[src/rtl/sum_serial_addsub.sv]
// Chunk-serial N-bit adder/subtractor: W bits per accepted cycle, LSB chunk first, carry kept across chunks.
// Define SUM_SERIAL_OVERFLOW_EN to add the ovf output (signed overflow on the final chunk).
module sum_serial_addsub #(
  parameter int N = 128,
  parameter int W = 4
) (
  input  logic         clk,
  input  logic         rst,
  input  logic         clr,
  input  logic         mode_sub,
  input  logic         in_valid,
  input  logic [W-1:0] a,
  input  logic [W-1:0] b,
  output logic [W-1:0] c,
  output logic         out_valid,
  output logic         last,
  output logic         carry_out
`ifdef SUM_SERIAL_OVERFLOW_EN
  ,
  output logic         ovf
`endif
);

  localparam int CC    = N / W;
  localparam int CNT_W = $clog2(CC);

  function automatic logic [W:0] add_chunk(input logic [W-1:0] x, input logic [W-1:0] y,
                                           input logic ci);
    return {1'b0, x} + {1'b0, y} + {{W{1'b0}}, ci};
  endfunction

  logic [CNT_W-1:0] cnt;
  logic             carry_q;
  logic             mode_q;

  logic             first;
  logic             is_last;
  logic             sub_eff;
  logic             cin;
  logic [W-1:0]     b_eff;
  logic [W:0]       total;
  logic             cin_msb;

  // Chunk 0 takes its mode and carry-in straight from mode_sub; later chunks use the latched state.
  assign first   = (cnt == '0);
  assign is_last = (cnt == CNT_W'(CC - 1));
  assign sub_eff = first ? mode_sub : mode_q;
  assign cin     = first ? mode_sub : carry_q;
  assign b_eff   = sub_eff ? ~b : b;
  assign total   = add_chunk(a, b_eff, cin);
  assign cin_msb = a[W-1] ^ b_eff[W-1] ^ total[W-1];

  always_ff @(posedge clk or negedge rst) begin
    if (!rst) begin
      cnt       <= '0;
      carry_q   <= 1'b0;
      mode_q    <= 1'b0;
      c         <= '0;
      out_valid <= 1'b0;
      last      <= 1'b0;
      carry_out <= 1'b0;
`ifdef SUM_SERIAL_OVERFLOW_EN
      ovf       <= 1'b0;
`endif
    end else if (clr) begin
      cnt       <= '0;
      carry_q   <= 1'b0;
      mode_q    <= 1'b0;
      out_valid <= 1'b0;
      last      <= 1'b0;
      carry_out <= 1'b0;
`ifdef SUM_SERIAL_OVERFLOW_EN
      ovf       <= 1'b0;
`endif
    end else if (in_valid) begin
      c         <= total[W-1:0];
      out_valid <= 1'b1;
      if (first) mode_q <= mode_sub;
      if (is_last) begin
        cnt       <= '0;
        carry_q   <= 1'b0;
        last      <= 1'b1;
        carry_out <= total[W];
`ifdef SUM_SERIAL_OVERFLOW_EN
        ovf       <= cin_msb ^ total[W];
`endif
      end else begin
        cnt       <= cnt + 1'b1;
        carry_q   <= total[W];
        last      <= 1'b0;
        carry_out <= 1'b0;
`ifdef SUM_SERIAL_OVERFLOW_EN
        ovf       <= 1'b0;
`endif
      end
    end else begin
      out_valid <= 1'b0;
      last      <= 1'b0;
      carry_out <= 1'b0;
`ifdef SUM_SERIAL_OVERFLOW_EN
      ovf       <= 1'b0;
`endif
    end
  end

`ifndef SUM_SERIAL_OVERFLOW_EN
  logic unused_msb;
  assign unused_msb = cin_msb;
`endif

endmodule

[config.mk]
export PLATFORM = ihp-sg13g2
export DESIGN_NAME = sum_serial_addsub
export DESIGN_NICKNAME = d
export VERILOG_FILES = /design/src/rtl/sum_serial_addsub.sv
export SDC_FILE = /design/constraint.sdc
export NUM_CORES = 1
export LEC_CHECK = 0
export BUFFER_PORTS_ARGS = -buffer_cell sg13g2_buf_2
export CORE_MARGIN = 35
export CORE_UTILIZATION = 45
export CTS_CLUSTER_DIAMETER = 150
export CTS_CLUSTER_SIZE = 7
export DETAILED_ROUTE_END_ITERATION = 10
export PLACE_DENSITY_LB_ADDON = 0.15
export SLEW_MARGIN = 5
export SYNTH_ARGS = -nofsm -noshare
export SYNTH_HDL_FRONTEND = slang
export SYNTH_SLANG_ARGS = --single-unit
[constraint.sdc]
create_clock -name clk -period 2.1 [get_ports clk]
set_input_delay 0.525 -clock clk [delete_from_list [all_inputs] [get_ports clk]]
set_output_delay 0.525 -clock clk [all_outputs]
set_load 0.005 [all_outputs]
==> results of run 1 <==
-- flip-flops by register name (all words and copies together), names as in the netlist --
register,flops
last,1
carry_q,1
cnt,5
c,4
mode_q,1
carry_out,1
out_valid,1
-- routing by layer --
| metal | part of all wire [%] | GRT usage, % |
|---|---|---|
| Metal4 | 0.90 | 0 |
| Metal3 | 43 | 4.30 |
| Metal5 | 0 | 0 |
| Metal2 | 56 | 6.41 |
-- path summary, 6_finish.rpt --
path                               startpoint                  to  slack [ns]  depth (start not counted)
max                        cnt[0]$_DFFE_PN0P_    c[3]$_DFFE_PN0P_        0.40                          7
min                          c[2]$_DFFE_PN0P_    c[2]$_DFFE_PN0P_        0.29                          2
max reg2reg                cnt[0]$_DFFE_PN0P_    c[3]$_DFFE_PN0P_        0.40                          7
min reg2reg                  c[2]$_DFFE_PN0P_    c[2]$_DFFE_PN0P_        0.29                          2
max in group asynchronous                 rst  cnt[3]$_DFFE_PN0P_        1.14                          3
min in group asynchronous                 rst    c[2]$_DFFE_PN0P_        0.55                          1
-- worst max-delay path, stage by stage (launching register included) --
cell and delay, ns:
dfrbpq_1 0.26, or3_1 0.22, o21ai_1 0.21, and2_1 0.23, mux2_2 0.22, nor2_1 0.16, nor4_1 0.09, or4_1 0.20
-- synth_stat cells, drive strengths merged --
cell / number
or2: 2
nor2: 13
o21ai: 11
a21oi: 5
nor4: 6
and3: 2
and2: 2
xor2: 5
inv: 6
nand2b: 5
a22oi: 3
buf: 5
nor2b: 4
and4: 1
a221oi: 1
nand2: 11
nand3b: 2
dfrbpq: 14
a21o: 5
or4: 1
mux2: 2
nand3: 6
nor3: 4
or3: 1
nand4: 3
xnor2: 9
-- cells by family (layout without fill, tap and decap cells) --
kind of cell              count (synthesis)  in the layout  synth area share [%]
muxes                                     2              2                  2.06
DFF                                      14             14                  37.1
AOI/OAI and AO/OA                        25             25                  13.8
and+or+nand+nor                          63             63                  31.5
xor gates and xnor gates                 14             14                  11.0
buffers and inverters                    11             34                  4.61
-- power groups by stage --
stage                     Combinational, mW  Sequential [mW]  Clock (mW)
after floorplan                       0.107            0.414           0
after global placement                0.154            0.415           0
after detailed placement              0.155            0.416           0
after CTS                             0.156            0.409      0.0800
after global routing                  0.173            0.411      0.0886
final                                 0.153            0.408      0.0783
-- layout make-up --
| type | instances | area, sq um |
|---|---|---|
| multi-input combinational | 104 | 1080 |
| fill | 228 | 1820 |
| sequential | 14 | 686 |
| clock buffer | 3 | 27.2 |
| inverter | 6 | 32.7 |
| timing repair buffer | 25 | 216 |
-- through the flow --
stage | std cells | area [sq um] | util [%]
floorplan | 129 | 1850 | -
global placement | 149 | 2010 | 52.2
detailed placement | 149 | 2010 | 52.2
CTS | 152 | 2040 | 52.9
global route | 152 | 2040 | 52.9
finish | 152 | 2040 | 52.9
==> flow_summary.ini, run 1 <==
[clocking]
clk_latency_ns = 0.17
postCtsSetupBuffers = 0
cts_hold_buf = 0
numCtsBuffers = 3
ctsResizeCount = 0
htreeDepth = 1
cts_tree = done
clkSinkCount = 14
cts-root-buf = buf_2
clockBufferDepth = 2
clk_pin_slew_ns = 0.07

[detailed_routing]
drt-metal2-wl_mm = 1.92
vias = 907
dr.pass1.iters = 4
drt_iter0_drc = 44
drcViolationCount = 0
dr_wl_metal3_mm = 1.50
ant_nets = 0
detail_route.vias_per_cell = 5.97
routed_wl_mm = 3.45
dr_wl_metal4_um = 31
wire_per_inst_um = 22.7

[synthesis]
synth_top_area_cell = dfrbpq_1
avgSynthCellArea_sq_um = 14.3
synth.distinct_cells = 29
ys_ff_latch = 14
syn-cell-area_sq_mm = 0.00185
synthTopCellsByArea = dfrbpq_1 (37%), xnor2_1 (7.1%), o21ai_1 (5.4%)
synth_top_area_share_pct = 37.1
synth.net_count = 142
synth_warnings = 1
seq_area_frac_synth_pct = 37.1
netlist_instances = 129

[global_routing]
grtUsageTotal_pct = 2.62
grt_pass1_vias = 894
antenna_found_initial = 0
grt_max_degree = 9
grt_pass1_wl_mm = 5.33
grt_overflow_total = 0

[sta]
rsz0062_at_grt = false
drv_fanout = 0
worst_slew_pin_slew_ns = 0.316
finalCritPeriodShare_pct = 81.0
setup_tns_ns = 0
setup_ws_ns = 0.399
max-slew-margin-rel_pct = 87.4
holdWs_ns = 0.293
drv_slew = 0
fmax_mhz = 588
hold_violations = 0
finalSetupViolCount = 0
fin_skew_ns = 0.000828
fin_crit_ns = 1.70

[floorplan]
coreArea_sq_mm = 0.00386
start_util_pct = 47.9
die_height_um = 134
die_w_um = 134
n_tap_cell = 0
placementRows = 16
io_pins = 20
die-area_sq_mm = 0.0180

[place]
gp_congestion = 0.502
port_buffers = 19
place_hpwl_mm = 2.87
pre_cts_slack_ns = 0.300

[run_status]
outcome = completed

[setup_path]
path_class = reg -> reg
critPathLaunchType = flip-flop
worstPathRequired_ns = 2.16
arrival_ns = 1.76
cp-end-kind = flip-flop
cp_max_fo = 7

[finish]
drive_gt1_share_pct = 16.4
diodes = 0
final_cell_mix = buf_2 (22), dfrbpq_1 (14), nor2_1 (13), o21ai_1 (11), nand2_1 (11)
final_common_cell = buf_2
syn2layout_area_growth_pct = 10.3
nNetsFinal = 167

[worst_hold_path]
min_path_type = reg -> reg

[power_and_ir_drop]
p_switching_uw = 143
power_leakage_nw = 122
p_seq_share_pct = 63.8
power_uw = 640
clockPowerShare_pct = 12.2
peakVddDrop_v = 0.00111
power_frac_comb_pct = 24.0
powerDensity_mw_per_mm2 = 314
p_int_uw = 497
swShare_pct = 22.4

[run]
max-cap-violations = 0
No activity file was read; power rests on OpenSTA's default activity.
==> inputs of run 2 (changes only) <==
--- a/config.mk
+++ b/config.mk
@@ -5,12 +5,13 @@
 export SDC_FILE = /design/constraint.sdc
 export NUM_CORES = 1
 export LEC_CHECK = 0
+export ABC_AREA = 1
 export BUFFER_PORTS_ARGS = -buffer_cell sg13g2_buf_2
-export CORE_MARGIN = 35
-export CORE_UTILIZATION = 45
+export CORE_AREA = 35 35 98 101
 export CTS_CLUSTER_DIAMETER = 150
 export CTS_CLUSTER_SIZE = 7
 export DETAILED_ROUTE_END_ITERATION = 10
+export DIE_AREA = 0 0 133 136
 export PLACE_DENSITY_LB_ADDON = 0.15
 export SLEW_MARGIN = 5
 export SYNTH_ARGS = -nofsm -noshare
==> constraint.sdc (replaced) <==
create_clock -name clk -period 1.6 [get_ports clk]
set_input_delay 0.4 -clock clk [delete_from_list [all_inputs] [get_ports clk]]
set_output_delay 0.4 -clock clk [all_outputs]
set_load 0.005 [all_outputs]
==> run 2 against run 1 <==
- register-to-register slack lost 0.25 ns
- clock power grew 37%
- sequential share of layout area grew 7.9 points
- largest power group unchanged
- highest routed layer unchanged
- sequential cell count is the same
- maximum frequency grew 17%
- routed wire length shrank 19%
==> flow_summary.ini, run 2 <==
[finish]
seqCellArea_sq_um = 688
largest_register_ffs = 5
top_register = cnt
drive_gt1_share_pct = 29.2
diodes = 0
syn2layout_area_growth_pct = 17.4
fillers = 240
nNetsFinal = 135
multi_input_area_sq_um = 671
reg_top3 = cnt: 5 flops, c: 4 flops
final_common_cell = buf_2
final_cell_mix = buf_2 (22), dfrbpq_1 (13), nor2_1 (12), nand2_1 (11), inv_1 (10)
fin_cells = 120

[synthesis]
synth_warnings = 1
synthTopCellsByArea = dfrbpq_1 (49%), xnor2_1 (8.2%), nand2_1 (6.7%)
syn-cell-area_sq_mm = 0.00141
synth_top_area_share_pct = 48.6
netlist_instances = 93
synth.net_count = 106
seq_area_frac_synth_pct = 48.6
synth.distinct_cells = 21
synth_common_cells = dfrbpq_1 (14), nand2_1 (13), nor2_1 (12), inv_1 (10), xnor2_1 (8)
avgSynthCellArea_sq_um = 15.2
synth_top_area_cell = dfrbpq_1
synth_most_common_cell = dfrbpq_1
ys_ff_latch = 14
ys.flop_type = dfrbpq_1

[detailed_routing]
detail_route.vias_per_cell = 5.33
vias = 639
drt_iter0_drc = 31
drcViolationCount = 0
ant_nets = 0
routed_wl_mm = 2.80
wire_per_inst_um = 23.3
dr.pass1.iters = 4

[power_and_ir_drop]
power_leakage_nw = 141
clockPowerShare_pct = 10.7
p_switching_uw = 257
powerDensity_mw_per_mm2 = 606
peakVddDrop_v = 0.00288
swShare_pct = 25.6
p_seq_share_pct = 58.8
power_frac_comb_pct = 30.5
p_int_uw = 747

[global_routing]
grt_pass1_vias = 648
grtUsageTotal_pct = 2.10
grt_max_degree = 9
grt_pass1_wl_mm = 4.10
grt_overflow_total = 0
antenna_found_initial = 0

[sta]
finalSetupViolCount = 0
drv_slew = 0
setup_tns_ns = 0
rsz0062_at_grt = false
fin_crit_ns = 1.45
hold_violations = 0
max-slew-margin-rel_pct = 91.6
fmax_mhz = 687
setup_ws_ns = 0.145
fin_skew_ns = 0.000655
finalCritPeriodShare_pct = 90.9
drv_fanout = 0
worst_slew_pin_slew_ns = 0.211
holdWs_ns = 0.312

[floorplan]
n_tap_cell = 0
die-area_sq_mm = 0.0181
io_pins = 20
die_height_um = 136
coreArea_sq_mm = 0.00380
die_w_um = 133
start_util_pct = 37.1
placementRows = 16

[place]
pre_cts_slack_ns = 0.0524
dp.cells = 115
port_buffers = 19
gp_congestion = 0.476
place_hpwl_mm = 2.31

[clocking]
clk_pin_slew_ns = 0.08
numCtsBuffers = 3
clockBufferDepth = 2
cts_tree = done
cts-root-buf = buf_2
htreeDepth = 1
clkSinkCount = 14
clk_latency_ns = 0.17

[worst_hold_path]
min_path_type = reg -> reg
hold_depth = 2

[setup_path]
cp_max_fo = 4
path_class = reg -> reg
cp-end-kind = flip-flop
worstPathRequired_ns = 1.66
worstRegToRegCells = 12
arrival_ns = 1.52
critPathLaunchType = flip-flop
rrSetupSlack_ns = 0.15

[run]
max-cap-violations = 0

[run_status]
outcome = completed
[run 2: cell types whose count changed after synthesis, moves of 3 or more]
cell and change:
a21o_1 -3, buf_1 -3, inv_1 +4, nand2_2 +6, nand4_1 -3, nor2b_1 -3, nor4_1 -4, o21ai_1 -9
xor2_1 -4
[run 2: area by class of cell]
| cell class | instances | share of cell area, % |
|---|---|---|
| repair buffers | 25 | 13.0 |
| flip-flops and latches | 14 | 41.5 |
| multi-input cells | 68 | 40.5 |
| clock buffers | 3 | 1.64 |
| inverters | 10 | 3.29 |
[run 2: timing repair]
item                       in CTS  in global routing
setup buffers                   0                  2
hold buffers                    0                  0
hold endpoints to repair        0                  0
setup endpoints to repair       0                  3
resized for setup               0                  3
[run 2: layer usage]
layer | wire length [um] | global-route usage, %
Metal5 | 0 | 0
Metal4 | 50 | 0
Metal3 | 1230 | 3.44
Metal2 | 1520 | 5.17
[run 2: logic make-up (layout without fill, tap and decap cells)]
group | Yosys count | after routing | synth area share [%]
AOI/OAI and AO/OA | 11 | 11 | 8.48
DFF | 14 | 14 | 48.6
xor gates and xnor gates | 9 | 9 | 9.25
buffers and inverters | 11 | 38 | 4.37
and+or+nand+nor | 48 | 48 | 29.3
[run 2: worst paths after layout]
path,start,to
setup / recovery,cnt[3]$_DFFE_PN0P_,carry_q$_DFFE_PN0P_
hold / removal,carry_q$_DFFE_PN0P_,carry_q$_DFFE_PN0P_
setup reg to reg,cnt[3]$_DFFE_PN0P_,carry_q$_DFFE_PN0P_
hold reg to reg,carry_q$_DFFE_PN0P_,carry_q$_DFFE_PN0P_
max in group asynchronous,rst,mode_q$_DFFE_PN0P_
min in group asynchronous,rst,last$_DFF_PN0_
[run 2: power groups by stage]
| stage | logic, mW | registers (mW) | clock network, mW |
|---|---|---|---|
| floorplan | 0.205 | 0.598 | 0 |
| CTS | 0.302 | 0.590 | 0.111 |
| global placement | 0.295 | 0.600 | 0 |
| global route | 0.346 | 0.593 | 0.122 |
| detailed placement | 0.299 | 0.602 | 0 |
| finish | 0.306 | 0.590 | 0.107 |
[run 2: stage by stage]
| stage | area (sq um) | util (%) | total power, mW |
|---|---|---|---|
| final | 1660 | 43.6 | 1.00 |
| after detailed placement | 1610 | 42.2 | 0.901 |
| after global placement | 1610 | 42.2 | 0.895 |
| after global routing | 1660 | 43.6 | 1.06 |
| after CTS | 1630 | 42.9 | 1.00 |
| after floorplan | 1410 | - | 0.803 |
[run 2: worst max-delay path, stage by stage (launching register included)]
cell	delay [ns]
dfrbpq_1	0.22
nor3_2	0.13
nand3_1	0.18
nand2_2	0.11
xnor2_1	0.12
xor2_1	0.11
o21ai_1	0.18
nand2_2	0.09
nand2_2	0.04
nand2_2	0.05
nand2_2	0.04
nand2_1	0.05
nand2_1	0.03
==> inputs of run 3 (changes only) <==
--- a/config.mk
+++ b/config.mk
@@ -7,11 +7,11 @@
 export LEC_CHECK = 0
 export ABC_AREA = 1
 export BUFFER_PORTS_ARGS = -buffer_cell sg13g2_buf_2
-export CORE_AREA = 35 35 98 101
+export CORE_AREA = 20 20 83 86
 export CTS_CLUSTER_DIAMETER = 150
 export CTS_CLUSTER_SIZE = 7
 export DETAILED_ROUTE_END_ITERATION = 10
-export DIE_AREA = 0 0 133 136
+export DIE_AREA = 0 0 103 106
 export PLACE_DENSITY_LB_ADDON = 0.15
 export SLEW_MARGIN = 5
 export SYNTH_ARGS = -nofsm -noshare
==> constraint.sdc (replaced) <==
create_clock -name clk -period 1.4 [get_ports clk]
set_input_delay 0.35 -clock clk [delete_from_list [all_inputs] [get_ports clk]]
set_output_delay 0.35 -clock clk [all_outputs]
set_load 0.005 [all_outputs]
==> run 3 against run 2 <==
- critical path depth unchanged
- combinational power rose by 22%
- maximum frequency is 5.7% higher
- critical path type unchanged
- via count fell by 2.3%
- largest cell class unchanged
- critical endpoint is now carry_out$_DFF_PN0_
- highest routed layer is now Metal3
- final cell count is 5.8% higher
- first-iteration DRC count shrank 35%
- clock skew up 0.0042 ns
==> flow_summary.ini, run 3 (synthesis results as in run 2) <==
[run_status]
outcome = completed

[power_and_ir_drop]
peakVddDrop_v = 0.00265
power_mw = 1.16
clockPowerShare_pct = 10.0
powerDensity_mw_per_mm2 = 678
swShare_pct = 25.0
p_seq_share_pct = 58.0
power_frac_comb_pct = 32.0
p_switching_uw = 290
power_leakage_nw = 134
p_int_uw = 872

[floorplan]
io_pins = 20
coreArea_sq_mm = 0.00377
die-area_sq_mm = 0.0109
placementRows = 16
start_util_pct = 37.4
die_height_um = 106
n_tap_cell = 0
die_w_um = 103

[finish]
reg_top3 = cnt: 5 flops, c: 4 flops
largest_register_ffs = 5
syn2layout_area_growth_pct = 21.5
postLayoutCellArea_sq_mm = 0.00171
final_common_cell = buf_2
diodes = 0
drive_gt1_share_pct = 29.1
top_register = cnt
fillers = 246
final_cell_mix = buf_2 (22), dfrbpq_1 (13), buf_1 (13), nor2_1 (12)
nNetsFinal = 142

[global_routing]
antenna_found_initial = 0
grtUsageTotal_pct = 3.37
grt_overflow_total = 0
grt_pass1_wl_mm = 4.01
grt_max_degree = 9
grt_pass1_vias = 689

[setup_path]
critPathLaunchType = flip-flop
cp_max_fo = 4
path_class = reg -> reg
arrival_ns = 1.44
cp-end-kind = flip-flop
worstPathRequired_ns = 1.46

[detailed_routing]
wire_per_inst_um = 19.2
drt_iter0_drc = 20
dr_wl_metal4_um = 0
drt-metal2-wl_mm = 1.40
dr.pass1.iters = 4
detail_route.vias_per_cell = 4.91
dr_wl_metal3_mm = 1.04
vias = 624
routed_wl_mm = 2.44
ant_nets = 0
drcViolationCount = 0

[place]
port_buffers = 19
postPlaceCellArea_sq_mm = 0.00165
gp_congestion = 0.473
place_hpwl_mm = 2.07

[clocking]
numCtsBuffers = 3
clkSinkCount = 14
clk_pin_slew_ns = 0.07
htreeDepth = 1
clockBufferDepth = 2
clk_latency_ns = 0.17
cts-root-buf = buf_2
cts_tree = done

[sta]
fin_crit_ns = 1.38
fmax_mhz = 727
rsz0062_at_grt = true
finalSetupViolCount = 0
worst_slew_pin_slew_ns = 0.218
fin_skew_ns = 0.00482
max-slew-margin-rel_pct = 91.3
drv_fanout = 0
finalCritPeriodShare_pct = 98.3
drv_slew = 0
hold_violations = 0

[run]
max-cap-violations = 0

[worst_hold_path]
min_path_type = reg -> reg
-- run 3: cell count changes in the layout (fill, tap and decap cells not counted) --
cell | previous run | this run
buf_1 | 6 | 13
nand2_1 | 11 | 9
nand2_2 | 8 | 10
-- run 3: metal layers --
layer   track usage (%)  up-vias  share of wire (%)
Metal1                -      377                  -
Metal5                0        -                  0
Metal3             5.37        0                 43
Metal4                0        0                  0
Metal2             8.60      247                 57
-- run 3: repair_timing --
item | CTS | global route
resized for setup | 2 | 3
setup buffers | 1 | 2
setup endpoints to repair | 2 | 4
hold buffers | 0 | 0
cloned | 0 | 0
pin swaps | 5 | 6
-- run 3: worst paths after layout --
kind	startpoint	end	slack [ns]	depth (start not counted)
worst max-delay path	cnt[3]$_DFFE_PN0P_	carry_out$_DFF_PN0_	0.02	12
worst min-delay path	c[3]$_DFFE_PN0P_	c[3]$_DFFE_PN0P_	0.30	2
worst max register to register	cnt[3]$_DFFE_PN0P_	carry_out$_DFF_PN0_	0.02	12
worst min register to register	c[3]$_DFFE_PN0P_	c[3]$_DFFE_PN0P_	0.30	2
max in group asynchronous	rst	last$_DFF_PN0_	0.70	2
min in group asynchronous	rst	cnt[3]$_DFFE_PN0P_	0.41	1
-- run 3: cell type report --
cell class	instances	area (sq um)	area share, %
Sequential cell	14	688	40.1
Multi-Input combinational cell	68	679	39.6
Clock buffer	3	27.2	1.59
Timing Repair Buffer	32	267	15.6
Inverter	10	54.4	3.17
-- run 3: stage by stage --
stage          setup WS, ns  std cells  hold WS, ns   TNS, ns  util [%]
3_5_place_dp        -0.0544        121        0.285   -0.0979      43.7
5_1_grt             -0.0687        127        0.312    -0.272      45.4
3_3_place_gp       -0.00240        121        0.287  -0.00240      43.7
2_1_floorplan        0.0837         93        0.271         0         -
4_1_cts             0.00555        125        0.306         0      44.8
6_report             0.0238        127        0.302         0      45.4
-- run 3: critical path: stages (launching register included) --
cell and delay [ns]:
dfrbpq_2 0.21, nor3_2 0.14, nand2_2 0.08, nand2_2 0.05, nand2_2 0.08, xnor2_1 0.13, xor2_1 0.12, o21ai_1 0.15
nand2_2 0.08, nand2_2 0.04, nand2_2 0.05, nand2_2 0.04, and2_1 0.08
-- run 3: power by group through the flow --
stage	Combinational [mW]	Clock, mW	Sequential, mW
3_5_place_dp	0.359	0	0.686
4_1_cts	0.368	0.123	0.675
6_report	0.373	0.116	0.674
5_1_grt	0.424	0.138	0.680
3_3_place_gp	0.351	0	0.684
2_1_floorplan	0.234	0	0.683
